===== config.mk =====
export PLATFORM = ihp-sg13g2
export DESIGN_NAME = regfile_scoreboard_flat
export DESIGN_NICKNAME = d
export VERILOG_FILES = /design/src/rtl/regfile_pkg.sv /design/src/rtl/regfile_scoreboard_if.sv /design/src/rtl/rf_busy_table.sv /design/src/rtl/regfile_scoreboard.sv /design/src/flat_wrapper.sv
export SDC_FILE = /design/constraint.sdc
export NUM_CORES = 2
export LEC_CHECK = 0
export BUFFER_PORTS_ARGS = -buffer_cell sg13g2_buf_2
export CAP_MARGIN = 0
export CORE_ASPECT_RATIO = 0.6
export CORE_MARGIN = 35
export CORE_UTILIZATION = 32
export CTS_CLUSTER_DIAMETER = 100
export DETAILED_ROUTE_END_ITERATION = 12
export GPL_TIMING_DRIVEN = 0
export PLACE_DENSITY = 0.47
export SETUP_SLACK_MARGIN = 0.2
export SLEW_MARGIN = 40
export SYNTH_ARGS = -nofsm -noshare
export SYNTH_HDL_FRONTEND = slang
export SYNTH_SLANG_ARGS = --single-unit

===== constraint.sdc =====
create_clock -name iClk -period 24.6 [get_ports iClk]
set_input_delay 4.92 -clock iClk [delete_from_list [all_inputs] [get_ports iClk]]
set_output_delay 4.92 -clock iClk [all_outputs]
set_load 0.01 [all_outputs]

===== src/rtl/regfile_pkg.sv =====
// Shared defaults and helpers for the register file with reservation scoreboard.
package regfile_pkg;

  localparam int unsigned DATA_W_DEF = 32;
  localparam int unsigned NREGS_DEF  = 32;
  localparam int unsigned ADDR_W_DEF = 5;
  localparam int unsigned ZERO_REG   = 0;

  // True for architectural registers that hold state: nonzero and below nregs.
  function automatic logic reg_valid(input int unsigned addr, input int unsigned nregs);
    return (addr != ZERO_REG) && (addr < nregs);
  endfunction

endpackage


===== src/rtl/regfile_scoreboard_if.sv =====
// Read, writeback and reservation signals of regfile_scoreboard.
interface regfile_scoreboard_if
  import regfile_pkg::*;
#(
  parameter int unsigned DATA_W = DATA_W_DEF,
  parameter int unsigned ADDR_W = ADDR_W_DEF
);
  logic [ADDR_W-1:0] iAddrA;
  logic [ADDR_W-1:0] iAddrB;
  logic [DATA_W-1:0] oRegA;
  logic [DATA_W-1:0] oRegB;
  logic              oBusyA;
  logic              oBusyB;
  logic              iWrite;
  logic [ADDR_W-1:0] iAddrC;
  logic [DATA_W-1:0] iRegC;
  logic              iRsv;
  logic [ADDR_W-1:0] iRsvAddr;
  logic              oRsvRdy;
  logic              iFlush;
  logic [ADDR_W:0]   oBusyCnt;

  modport master (
    output iAddrA, iAddrB, iWrite, iAddrC, iRegC, iRsv, iRsvAddr, iFlush,
    input  oRegA, oRegB, oBusyA, oBusyB, oRsvRdy, oBusyCnt
  );

  modport slave (
    input  iAddrA, iAddrB, iWrite, iAddrC, iRegC, iRsv, iRsvAddr, iFlush,
    output oRegA, oRegB, oBusyA, oBusyB, oRsvRdy, oBusyCnt
  );
endinterface


===== src/rtl/rf_busy_table.sv =====
// Busy-bit scoreboard: reserve, writeback clear, flush and registered popcount.
module rf_busy_table
  import regfile_pkg::*;
#(
  parameter int unsigned NREGS  = NREGS_DEF,
  parameter int unsigned ADDR_W = ADDR_W_DEF
) (
  input  logic              clk,
  input  logic              rst,
  input  logic              wr_en,
  input  logic              wr_valid,
  input  logic [ADDR_W-1:0] wr_addr,
  input  logic              rsv,
  input  logic [ADDR_W-1:0] rsv_addr,
  input  logic              flush,
  input  logic [ADDR_W-1:0] addr_a,
  input  logic [ADDR_W-1:0] addr_b,
  output logic              busy_a,
  output logic              busy_b,
  output logic              rsv_rdy,
  output logic [ADDR_W:0]   busy_cnt
);
  localparam int unsigned IDX_W = $clog2(NREGS);

  logic [NREGS-1:0] busy;
  logic [NREGS-1:0] busy_nxt;
  logic [ADDR_W:0]  cnt_nxt;
  logic             rsv_ok;

  assign busy_a  = reg_valid(32'(addr_a), NREGS) ? busy[addr_a[IDX_W-1:0]] : 1'b0;
  assign busy_b  = reg_valid(32'(addr_b), NREGS) ? busy[addr_b[IDX_W-1:0]] : 1'b0;
  assign rsv_ok  = reg_valid(32'(rsv_addr), NREGS) ? busy[rsv_addr[IDX_W-1:0]] : 1'b0;
  assign rsv_rdy = !rsv_ok || (wr_en && (wr_addr == rsv_addr));

  // Order matters: write clears, then an accepted reserve re-sets, then flush wins.
  always_comb begin
    busy_nxt = busy;
    if (wr_valid)
      busy_nxt[wr_addr[IDX_W-1:0]] = 1'b0;
    if (rsv && rsv_rdy && reg_valid(32'(rsv_addr), NREGS))
      busy_nxt[rsv_addr[IDX_W-1:0]] = 1'b1;
    if (flush)
      busy_nxt = '0;
  end

  always_comb begin
    cnt_nxt = '0;
    for (int unsigned i = 0; i < NREGS; i++)
      cnt_nxt = cnt_nxt + (ADDR_W+1)'(busy_nxt[i]);
  end

  always_ff @(posedge clk or posedge rst) begin
    if (rst) begin
      busy     <= '0;
      busy_cnt <= '0;
    end else begin
      busy     <= busy_nxt;
      busy_cnt <= cnt_nxt;
    end
  end
endmodule


===== src/rtl/regfile_scoreboard.sv =====
// Register file with destination-reservation scoreboard.
// Optional write-to-read bypass selected by macro REGFILE_BYPASS_EN.
module regfile_scoreboard
  import regfile_pkg::*;
#(
  parameter int unsigned DATA_W = DATA_W_DEF,
  parameter int unsigned NREGS  = NREGS_DEF,
  parameter int unsigned ADDR_W = ADDR_W_DEF
) (
  input logic                 iClk,
  input logic                 iRst,
  regfile_scoreboard_if.slave bus
);
  localparam int unsigned IDX_W = $clog2(NREGS);

  logic [DATA_W-1:0] regs [NREGS];
  logic              wr_valid;
  logic [DATA_W-1:0] raw_a;
  logic [DATA_W-1:0] raw_b;
  logic              busy_a;
  logic              busy_b;

  assign wr_valid = bus.iWrite && reg_valid(32'(bus.iAddrC), NREGS);

  always_ff @(posedge iClk or posedge iRst) begin
    if (iRst) begin
      for (int unsigned i = 0; i < NREGS; i++)
        regs[i] <= '0;
    end else if (wr_valid) begin
      regs[bus.iAddrC[IDX_W-1:0]] <= bus.iRegC;
    end
  end

  assign raw_a = reg_valid(32'(bus.iAddrA), NREGS) ? regs[bus.iAddrA[IDX_W-1:0]] : '0;
  assign raw_b = reg_valid(32'(bus.iAddrB), NREGS) ? regs[bus.iAddrB[IDX_W-1:0]] : '0;

  rf_busy_table #(
    .NREGS (NREGS),
    .ADDR_W(ADDR_W)
  ) u_busy (
    .clk     (iClk),
    .rst     (iRst),
    .wr_en   (bus.iWrite),
    .wr_valid(wr_valid),
    .wr_addr (bus.iAddrC),
    .rsv     (bus.iRsv),
    .rsv_addr(bus.iRsvAddr),
    .flush   (bus.iFlush),
    .addr_a  (bus.iAddrA),
    .addr_b  (bus.iAddrB),
    .busy_a  (busy_a),
    .busy_b  (busy_b),
    .rsv_rdy (bus.oRsvRdy),
    .busy_cnt(bus.oBusyCnt)
  );

`ifdef REGFILE_BYPASS_EN
  logic hit_a;
  logic hit_b;

  assign hit_a      = wr_valid && (bus.iAddrA == bus.iAddrC);
  assign hit_b      = wr_valid && (bus.iAddrB == bus.iAddrC);
  assign bus.oRegA  = hit_a ? bus.iRegC : raw_a;
  assign bus.oRegB  = hit_b ? bus.iRegC : raw_b;
  assign bus.oBusyA = hit_a ? 1'b0 : busy_a;
  assign bus.oBusyB = hit_b ? 1'b0 : busy_b;
`else
  assign bus.oRegA  = raw_a;
  assign bus.oRegB  = raw_b;
  assign bus.oBusyA = busy_a;
  assign bus.oBusyB = busy_b;
`endif
endmodule


===== src/flat_wrapper.sv =====
// flat-port wrapper written by rule: the top's interface ports become plain ports
module regfile_scoreboard_flat import regfile_pkg::*;
#(
  parameter int unsigned DATA_W = DATA_W_DEF,
  parameter int unsigned NREGS  = NREGS_DEF,
  parameter int unsigned ADDR_W = ADDR_W_DEF
)
  (iClk, iRst, bus_iAddrA, bus_iAddrB, bus_iWrite, bus_iAddrC, bus_iRegC, bus_iRsv, bus_iRsvAddr, bus_iFlush, bus_oRegA, bus_oRegB, bus_oBusyA, bus_oBusyB, bus_oRsvRdy, bus_oBusyCnt);
  regfile_scoreboard_if #(.DATA_W(DATA_W), .ADDR_W(ADDR_W)) bus_i ();
  input logic iClk;
  input logic iRst;
  input wire logic [$bits(bus_i.iAddrA)-1:0] bus_iAddrA;
  input wire logic [$bits(bus_i.iAddrB)-1:0] bus_iAddrB;
  input wire logic [$bits(bus_i.iWrite)-1:0] bus_iWrite;
  input wire logic [$bits(bus_i.iAddrC)-1:0] bus_iAddrC;
  input wire logic [$bits(bus_i.iRegC)-1:0] bus_iRegC;
  input wire logic [$bits(bus_i.iRsv)-1:0] bus_iRsv;
  input wire logic [$bits(bus_i.iRsvAddr)-1:0] bus_iRsvAddr;
  input wire logic [$bits(bus_i.iFlush)-1:0] bus_iFlush;
  output wire logic [$bits(bus_i.oRegA)-1:0] bus_oRegA;
  output wire logic [$bits(bus_i.oRegB)-1:0] bus_oRegB;
  output wire logic [$bits(bus_i.oBusyA)-1:0] bus_oBusyA;
  output wire logic [$bits(bus_i.oBusyB)-1:0] bus_oBusyB;
  output wire logic [$bits(bus_i.oRsvRdy)-1:0] bus_oRsvRdy;
  output wire logic [$bits(bus_i.oBusyCnt)-1:0] bus_oBusyCnt;
  assign bus_i.iAddrA = bus_iAddrA;
  assign bus_i.iAddrB = bus_iAddrB;
  assign bus_i.iWrite = bus_iWrite;
  assign bus_i.iAddrC = bus_iAddrC;
  assign bus_i.iRegC = bus_iRegC;
  assign bus_i.iRsv = bus_iRsv;
  assign bus_i.iRsvAddr = bus_iRsvAddr;
  assign bus_i.iFlush = bus_iFlush;
  assign bus_oRegA = bus_i.oRegA;
  assign bus_oRegB = bus_i.oRegB;
  assign bus_oBusyA = bus_i.oBusyA;
  assign bus_oBusyB = bus_i.oBusyB;
  assign bus_oRsvRdy = bus_i.oRsvRdy;
  assign bus_oBusyCnt = bus_i.oBusyCnt;
  regfile_scoreboard #(.DATA_W(DATA_W), .NREGS(NREGS), .ADDR_W(ADDR_W)) u_core (.iClk(iClk), .iRst(iRst), .bus(bus_i));
endmodule

===== ihp-sg13g2_excerpts/config.mk =====
# Excerpt of ihp-sg13g2/config.mk
# A value set with ?= is a default, which the design's own settings replace.
export DONT_USE_CELLS += \
sg13g2_lgcp_1 \
sg13g2_sighold \
sg13g2_slgcp_1 \
sg13g2_dfrbp_2
export CORE_MARGIN ?= 17.5
export PLACE_DENSITY ?= 0.65
export MIN_ROUTING_LAYER    ?= Metal2
export MAX_ROUTING_LAYER    ?= Metal5

===== ihp-sg13g2_excerpts/tech.lef =====
# Excerpt of ihp-sg13g2/lef/sg13g2_tech.lef
LAYER Metal1
  TYPE ROUTING ;
  DIRECTION HORIZONTAL ;
  PITCH 0.42 ;
  WIDTH 0.16 ;
END Metal1
LAYER Metal2
  TYPE ROUTING ;
  DIRECTION VERTICAL ;
  PITCH 0.48 ;
  WIDTH 0.20 ;
END Metal2
LAYER Metal3
  TYPE ROUTING ;
  DIRECTION HORIZONTAL ;
  PITCH 0.42 ;
  WIDTH 0.20 ;
END Metal3
LAYER Metal4
  TYPE ROUTING ;
  DIRECTION VERTICAL ;
  PITCH 0.48 ;
  WIDTH 0.20 ;
END Metal4
LAYER Metal5
  TYPE ROUTING ;
  DIRECTION HORIZONTAL ;
  PITCH 0.42 ;
  WIDTH 0.20 ;
END Metal5
# Excerpt of ihp-sg13g2/lef/sg13g2_stdcell.lef
SITE CoreSite
  CLASS CORE ;
  SIZE 0.48 BY 3.78 ;
END CoreSite

===== ihp-sg13g2_excerpts/setRC.tcl =====
# Excerpt of ihp-sg13g2/setRC.tcl
# Resistance in kohm and capacitance in pF, per um of wire. Final timing uses extracted values instead.
set_layer_rc -layer Metal2 -resistance 2.53519E-03 -capacitance 1.69121E-04
set_layer_rc -layer Metal3 -resistance 1.54329E-03 -capacitance 1.82832E-04
set_layer_rc -layer Metal4 -resistance 6.31424E-04 -capacitance 1.66454E-04
set_layer_rc -layer Metal5 -resistance 6.84051E-04 -capacitance 8.57431E-05
set_wire_rc -signal -resistance 2.07259E-03 -capacitance 1.73072E-04
set_wire_rc -clock -resistance 2.48603E-03 -capacitance 1.44812E-04

===== ihp-sg13g2_excerpts/cells.lib =====
/* Excerpt of the cell library that the flow read, with its values unchanged. It holds, for a
   selection of cell families, the type with the most total area after synthesis. It also covers
   part of the worst setup path after synthesis. Delay tables are given for some arcs of that path,
   cut to the rows and columns near its slews and loads. Of an arc's conditions, only those that set
   its delay on the path are kept. Further tables are examples, with their first few index points
   only. Other cells, attributes and tables are omitted. */
/* ihp-sg13g2/lib/sg13g2_stdcell_typ_1p20V_25C.lib */
library (sg13g2_stdcell_typ_1p20V_25C) {
  delay_model : table_lookup;
  capacitive_load_unit (1,pf);
  leakage_power_unit : "1pW";
  time_unit : "1ns";
  voltage_unit : "1V";
  nom_temperature : 25;
  nom_voltage : 1.2;
  operating_conditions (sg13g2_stdcell_typ_1p20V_25C) {
    process : 1;
    temperature : 25;
    voltage : 1.2;
  }
  lu_table_template (TIMING_DELAY_7x7ds1) {
    variable_1 : input_net_transition;
    variable_2 : total_output_net_capacitance;
  }
  power_lut_template (passive_POWER_7x1ds1) {
    variable_1 : input_transition_time;
  }
  cell (sg13g2_a22oi_1) {
    area : 10.8486;
    cell_leakage_power : 138.865;
    pin (Y) {
      direction : "output";
      function : "!((A1*A2)+(B1*B2))";
      max_capacitance : 0.3;
    }
    pin (A1) {
      direction : "input";
      capacitance : 0.00310361;
    }
    pin (A2) {
      direction : "input";
      capacitance : 0.00309569;
    }
    pin (B1) {
      direction : "input";
      capacitance : 0.00303787;
    }
    pin (B2) {
      direction : "input";
      capacitance : 0.00301539;
    }
  }
  cell (sg13g2_buf_1) {
    area : 7.2576;
    cell_leakage_power : 110.317;
    pin (X) {
      direction : "output";
      function : "A";
      max_capacitance : 0.3;
      timing () {
        related_pin : "A";
        timing_sense : positive_unate;
        timing_type : combinational;
        cell_rise (TIMING_DELAY_7x7ds1) {
          index_1 ("0.0186, 0.0966, 0.174, 0.3294");
          index_2 ("0.001, 0.0234, 0.039, 0.0648, 0.108");
          values ( \
            "0.0497009, 0.115315, 0.158891, 0.230819, 0.350969", \
            "0.0829743, 0.149228, 0.192875, 0.26469, 0.385024", \
            "0.103788, 0.170779, 0.214343, 0.286279, 0.406452", \
            "0.132908, 0.202704, 0.246186, 0.317797, 0.437829" \
          );
        }
      }
    }
    pin (A) {
      direction : "input";
      capacitance : 0.00226339;
    }
  }
  cell (sg13g2_dfrbpq_1) {
    area : 48.9888;
    cell_leakage_power : 510.516;
    pin (Q) {
      direction : "output";
      function : "IQ";
      max_capacitance : 0.3;
    }
    pin (CLK) {
      direction : "input";
      capacitance : 0.00276968;
      internal_power () {
        rise_power (passive_POWER_7x1ds1) {
          index_1 ("0.0186, 0.0966, 0.174");
          values ( \
            "0.0110468, 0.0106605, 0.0106869" \
          );
        }
      }
    }
    pin (D) {
      direction : "input";
      capacitance : 0.00141962;
    }
    pin (RESET_B) {
      direction : "input";
      capacitance : 0.00508666;
    }
    ff (IQ,IQN) {
      clear : "RESET_B'";
      clocked_on : "CLK";
      next_state : "D";
    }
  }
  cell (sg13g2_mux2_1) {
    area : 18.144;
    pin (X) {
      direction : "output";
      function : "(!S*A0)+(S*A1)";
      max_capacitance : 0.3;
      timing () {
        related_pin : "A0";
        timing_sense : positive_unate;
        timing_type : combinational;
        cell_fall (TIMING_DELAY_7x7ds1) {
          index_1 ("0.0186, 0.0966, 0.174");
          index_2 ("0.001, 0.0234");
          values ( \
            "0.0971854, 0.171616", \
            "0.128783, 0.204304", \
            "0.152721, 0.23051" \
          );
        }
      }
    }
    pin (A0) {
      direction : "input";
      capacitance : 0.00278055;
    }
    pin (A1) {
      direction : "input";
      capacitance : 0.00288461;
    }
    pin (S) {
      direction : "input";
      capacitance : 0.00505031;
    }
  }
  cell (sg13g2_mux4_1) {
    area : 38.1024;
    cell_leakage_power : 464.975;
    pin (X) {
      direction : "output";
      function : "(A0*(!S0*!S1))+(A1*(S0*!S1))+(A2*(!S0*S1))+(A3*(S0*S1))";
      max_capacitance : 0.3;
      timing () {
        related_pin : "S0";
        timing_sense : negative_unate;
        timing_type : combinational;
        when : "(A2 * !A3 * S1)";
        cell_fall (TIMING_DELAY_7x7ds1) {
          index_1 ("0.3294, 0.6408, 1.263");
          index_2 ("0.001, 0.0234");
          values ( \
            "0.296848, 0.377372", \
            "0.352369, 0.433161", \
            "0.432988, 0.514317" \
          );
        }
      }
    }
    pin (A0) {
      direction : "input";
      capacitance : 0.0027824;
    }
    pin (A1) {
      direction : "input";
      capacitance : 0.00275974;
    }
    pin (A2) {
      direction : "input";
      capacitance : 0.00278105;
    }
    pin (A3) {
      direction : "input";
      capacitance : 0.00284281;
    }
    pin (S0) {
      direction : "input";
      capacitance : 0.00824878;
    }
    pin (S1) {
      direction : "input";
      capacitance : 0.00501805;
    }
  }
  cell (sg13g2_nor2_1) {
    area : 7.2576;
    cell_leakage_power : 82.9235;
    pin (Y) {
      direction : "output";
      function : "!(A+B)";
      max_capacitance : 0.3;
    }
    pin (A) {
      direction : "input";
      capacitance : 0.00304068;
    }
    pin (B) {
      direction : "input";
      capacitance : 0.00291906;
    }
  }
}

# After elaboration in Yosys (flattened, before gate mapping)

Index checks and enable logic that the tools add are counted.

Register bits: 1062
Output and inout port bits: 73
Word-level logic and storage cells: 122

Add/sub/neg operators: 31
Magnitude comparators: 10
Equal/unequal tests: 1
Multiplexer cells: 27
Bitwise logic cells: 6
Reduce and logical (&&, ||, !) cells: 13

Operators by type and width:

| kind                                                               | number |
|---|---|
| bitwise mux 1024 bit                                               | 1 |
| binary-select mux 32 bit (select 5 bit)                            | 2 |
| 2-to-1 mux 32 bit                                                  | 10 |
| demux 32 bit (select 5 bit)                                        | 1 |
| adder 6 x 1 -> 6 bit                                               | 26 |
| AND 32 bit                                                         | 1 |
| NOT 32 bit                                                         | 1 |
| OR 32 bit                                                          | 1 |
| less-than comparator 5 x 6 -> 1 bit (second input constant)        | 4 |
| nonzero test 5 bit                                                 | 4 |
| greater-or-equal comparator 6 bit (second input constant)          | 3 |
| NOT 5 -> 6 bit                                                     | 3 |
| binary-select mux 1 bit (select 5 bit)                             | 3 |
| demux 1 bit (select 5 bit)                                         | 2 |
| greater-or-equal comparator 5 x 1 -> 1 bit (second input constant) | 2 |
| 2-to-1 mux 1 bit                                                   | 8 |
| logical AND 1 bit                                                  | 7 |
| adder 5 x 1 -> 6 bit                                               | 1 |
| less-than comparator 6 x 1 -> 1 bit (second input constant)        | 1 |
| adder 4 x 1 -> 5 bit                                               | 1 |
| equality test 5 bit                                                | 1 |
| adder 3 x 1 -> 4 bit                                               | 1 |
| adder 2 x 1 -> 3 bit                                               | 1 |
| adder 1 x 1 -> 2 bit                                               | 1 |
| other kinds (2)                                                    | 2 |

# Logic depth before layout (Yosys ltp)

Word-level depth: 41
Gate-level depth with buffers: 30
Mapped depth without buffers: 19

# By module

A second synthesis with hierarchy kept.

Cells, all modules: 4281
Area, all modules: 108497.0 sq um

By module, submodules not included:

| module             | times used | cells each | area an instance (sq um) | sequential area each (sq um) |
|---|---|---|---|---|
| regfile_scoreboard | 1          | 3693       | 100557.6                 | 48596.9 |
| rf_busy_table      | 1          | 588        | 7939.4                   | 1861.6 |

# Worst setup path before layout

No wires, ideal clock.

Path kind: in2out
From: in bus_iAddrB[2]
To: out bus_oRegB[0]
Arrival: 6.392 ns
Required time: 19.680 ns
Setup slack: 13.288 ns
Stages: 6
Path buffers: 4
Path through: buf_1 > buf_1 > buf_1 > buf_1 > mux4_1 > mux2_1

Longest elaborated chain between the ends: 5
Elaborated cells on any way between the ends: 6
Those cells by class: mux (4); bitwise (1); reduce/logical (1)

RTL lines:

| what                                                 | line                     | source |
|---|---|---|
| start: declaration                                   | flat_wrapper.sv:13       | `input wire logic [$bits(bus_i.iAddrB)-1:0] bus_iAddrB;` |
| NOT 5 -> 6 bit (not written as such)                 | regfile_scoreboard.sv:35 | `assign raw_b = reg_valid(32'(bus.iAddrB), NREGS) ? regs[bus.iAddrB[IDX_W-1:0]] : '0;` |
| binary-select mux 32 bit (select 5 bit)              | regfile_scoreboard.sv:35 |  |
| 2-to-1 mux 32 bit (not written as such) (2 in a row) | regfile_scoreboard.sv:35 |  |
| 2-to-1 mux 32 bit *                                  | regfile_scoreboard.sv:35 |  |
| end: declaration                                     | flat_wrapper.sv:21       | `output wire logic [$bits(bus_i.oRegB)-1:0] bus_oRegB;` |

Every way passes the cells marked *; elsewhere a longest branch is shown, timed or not. The select of a mux whose other input is x is not followed.

# Final worst setup path

From: in bus_iAddrB[2]
To: out bus_oRegB[27]

The elaborated chain is that of the path after synthesis.

# The excerpt's cells in the synthesized netlist

Cells by type:

| cell             | number | area (sq um) |
|---|---|---|
| dfrbpq_1         | 1030   | 50458.5 |
| mux4_1           | 566    | 21566.0 |
| mux2_1           | 1167   | 21174.0 |
| buf_1            | 466    | 3382.0 |
| a22oi_1          | 83     | 900.4 |
| nor2_1           | 81     | 587.9 |
| other types (36) | 618    | 6085.5 |
| total            | 4011   | 104154.3 |

# Cell delays on the worst setup path before layout

No wires, ideal clock.

Path kind: in2out
Input arrival: 4.9200 ns

Arcs:

| cell   | timing arc | edge in and out | slew at the input (ns) | fanout | output load (pF) | cell delay (ns) | output arrival (ns) |
|---|---|---|---|---|---|---|---|
| buf_1  | A to X     | rise to rise    | 0.0000                 | 4      | 0.0092           | 0.0656          | 4.9856 |
| buf_1  | A to X     | rise to rise    | 0.0467                 | 10     | 0.0682           | 0.2524          | 5.2380 |
| buf_1  | A to X     | rise to rise    | 0.2843                 | 10     | 0.0622           | 0.3015          | 5.5395 |
| buf_1  | A to X     | rise to rise    | 0.2612                 | 10     | 0.0983           | 0.3971          | 5.9366 |
| mux4_1 | S0 to X    | rise to fall    | 0.4064                 | 1      | 0.0027           | 0.3168          | 6.2534 |
| mux2_1 | A0 to X    | fall to fall    | 0.0458                 | 1      | 0.0100           | 0.1383          | 6.3917 |

Arrival: 6.3917 ns
Required time: 19.6800 ns
Setup slack: 13.2883 ns

==> flow_summary.json <==
{
  "outcome": "complete, but fails checks",
  "failed_checks": "fanout limit",
  "rows": 116,
  "relSlewSlack_pct": 61.0,
  "final_cells": 4819,
  "taps": 0,
  "die_area_mm2": 0.413,
  "core_area_mm2": 0.323,
  "final_common_cell": "mux2_1",
  "syn_inst": 4011,
  "vias_per_cell": 8.31,
  "yosysSeqAreaShare_pct": 48.4,
  "cts_made_buffers": 179,
  "crit_chain": "buf_1, buf_1, buf_1, buf_1, buf_1, buf_1, buf_1, mux4_1, nor2_1, a21oi_1, buf_2",
  "fmax_ghz": 0.0720,
  "ys.flop_type": "dfrbpq_1",
  "yosys_warnings": 1,
  "hpwl_mm": 335,
  "metal2_usage_pct": 21.8,
  "swShare_pct": 21.3,
  "antenna_found_initial": 8,
  "initial_core_util_pct": 32.3,
  "synth_xor_area_share_pct": 0.655,
  "wl_per_cell_um": 86.4,
  "hold_buffers": 0,
  "io_buffers": 77,
  "cp_num_cells": 11,
  "worstPathArrival_ns": 8.97,
  "combPwrFrac_pct": 15.2,
  "die_w_um": 807,
  "worstPathMaxFanout": 8,
  "worst-setup-path-type": "in2out",
  "syn_avg_cell_area_um2": 26.0,
  "finalMaxSlewViolations": 0,
  "grt_first_pass_wirelength_mm": 525,
  "grt_max_degree": 17,
  "root_buffer": "buf_16",
  "cts.sinks": 1030,
  "routed_wl_mm": 416,
  "seqCellArea_mm2": 0.0505,
  "first_pass_iters": 5,
  "crit_family": "buffers and inverters",
  "htree_levels": 5,
  "stdcell_area_mm2": 0.117,
  "post-place-ws_ns": 10.72,
  "grt_usage_pct": 12.5,
  "synth-compound-area-share_pct": 2.45,
  "cts_tree": "built",
  "die_h_um": 512,
  "p_seq_share_pct": 53.3,
  "cp.required_ns": 19.68,
  "powerDensity_mw_per_mm2": 45.5,
  "drt-initial-drc-count": 2944,
  "ir_worst_vdd_v": 0.000778,
  "reg2reg_setup_slack_ns": 19.94,
  "ant_nets": 0,
  "synth_comb_area_leader": "multiplexers",
  "grt-ovfl-total": 0,
  "grtUsagemetal3_pct": 25.8,
  "grt_busiest_layer": "Metal3",
  "synth.area.mux_share_pct": 41.1,
  "multi_input_area_mm2": 0.0490,
  "syn_area_mm2": 0.104,
  "clock_path_buffers": 4,
  "fin_worst_skew_ns": 0.0118,
  "final_layout_size_suffix_gt1_share_pct": 7.08,
  "crit_slowest_cell": "buf_1",
  "cp-start-kind": "input port",
  "rr_worst_depth": 27,
  "place_area_mm2": 0.109,
  "n_fill_cell": 19249,
  "rsz0062_at_grt": "no",
  "p_switching_mw": 1.13,
  "clkTransAtPathRegs_ns": 0.02,
  "final_util_pct": 36.3,
  "p_int_mw": 4.18,
  "crit_buf_inv": 8,
  "post_cts_resized": 0,
  "synth_simple_gate_area_share_pct": 2.91,
  "route.detailed.drc": 0,
  "maxCapViolCount": 0,
  "hold_path_depth": 1,
  "setup_tns_ns": 0,
  "vias": 40045,
  "worst_pin_slew_ns": 0.979,
  "syn2layout_area_growth_pct": 12.4,
  "place_congestion": 0.506,
  "hold_viol_final": 0,
  "postCtsSetupRepairBufs": 0,
  "syn_nets": 4068,
  "drv_fanout": 1,
  "power_frac_clock_pct": 31.5,
  "leakagePower_nw": 13700,
  "dp_cells": 4633,
  "nets": 4871,
  "pin_count": 130,
  "synth-seq-cells": 1030,
  "grt_pass1_vias": 42936,
  "setup_viol": 0,
  "metal4_usage_pct": 0.415,
  "hp-class": "reg2reg",
  "insertion_delay_ns": 0.44,
  "endpoint_kind": "primary output",
  "fin_ws_ns": 10.71,
  "cpMostUsedCell": "buf_1",
  "yosysUniqueCellTypes": 42,
  "critPathMaxStageDelay_ns": 0.62,
  "period_minus_slack_ns": 13.89,
  "finalCritPeriodShare_pct": 56.4,
  "final_cell_mix": "mux2_1, dfrbpq_1, buf_1"
}
[power groups by stage]
stage / registers (mW) / clock network, mW / logic, mW
2_1_floorplan: 2.95 / 0 / 0.517
3_3_place_gp: 3.10 / 0 / 0.759
3_5_place_dp: 2.85 / 0 / 0.792
4_1_cts: 2.83 / 1.65 / 0.795
5_1_grt: 2.86 / 1.71 / 0.840
6_report: 2.84 / 1.68 / 0.810
[registers in the layout (all words and copies together), names as in the netlist]
| name | flops |
|---|---|
| u_core.u_busy.busy_cnt | 6 |
| u_core.regs | 992 |
| u_core.u_busy.busy | 32 |
[cells in the mapped netlist (14+ instances only)]
cell type | number | area share [%]
nor2b_1 | 16 | 0.14
inv_1 | 83 | 0.43
mux4_1 | 566 | 21
xor2_1 | 20 | 0.28
a21oi_1 | 79 | 0.69
buf_2 | 27 | 0.24
buf_4 | 18 | 0.25
nand2b_1 | 31 | 0.27
nand2_1 | 79 | 0.55
mux2_1 | 1167 | 20
dfrbpq_1 | 1030 | 48
nand3_1 | 38 | 0.33
a22oi_1 | 83 | 0.86
o21ai_1 | 60 | 0.52
xnor2_1 | 27 | 0.38
nor2_1 | 81 | 0.56
and2_1 | 14 | 0.12
nor3_1 | 24 | 0.21
buf_1 | 466 | 3.2
[layout make-up]
class	instances	area share [%]
clock buffers	182	7.05
flip-flops and latches	1030	43.1
inverters	84	0.392
plain buffers	523	3.60
diodes	3	0.0139
multi-input cells	2374	41.9
clock inverters	1	0.00930
repair buffers	622	3.97
[worst paths after layout]
path                                                  start                                  end
setup / recovery                              bus_iAddrB[2]                        bus_oRegB[27]
hold / removal                 u_core.regs[780]$_DFFE_PP0P_         u_core.regs[780]$_DFFE_PP0P_
setup reg to reg           u_core.u_busy.busy[27]$_DFF_PP0_  u_core.u_busy.busy_cnt[4]$_DFF_PP0_
hold reg to reg                u_core.regs[780]$_DFFE_PP0P_         u_core.regs[780]$_DFFE_PP0P_
max in group asynchronous                              iRst         u_core.regs[855]$_DFFE_PP0P_
min in group asynchronous                              iRst         u_core.regs[969]$_DFFE_PP0P_
[layer usage]
metal | routed length, um | vias up
Metal1 | - | 18213
Metal3 | 233000 | 1190
Metal4 | 10800 | 193
Metal5 | 13600 | -
Metal2 | 159000 | 20449
[kinds of logic (layout without fill, tap and decap cells)]
group           after synthesis  after routing
other cells                   0              3
flops                      1030           1030
buf+inv                     607           1412
compound gates              250            250
xor+xnor                     47             47
mux                        1734           1734
simple gates                343            343
[metrics by stage]
step,hold WS (ns),total power [mW]
5_1_grt,0.334,5.41
4_1_cts,0.329,5.27
3_3_place_gp,0.318,3.85
3_5_place_dp,0.320,3.64
2_1_floorplan,0.308,3.47
6_report,0.327,5.33
(Power assumes the default switching activity.)
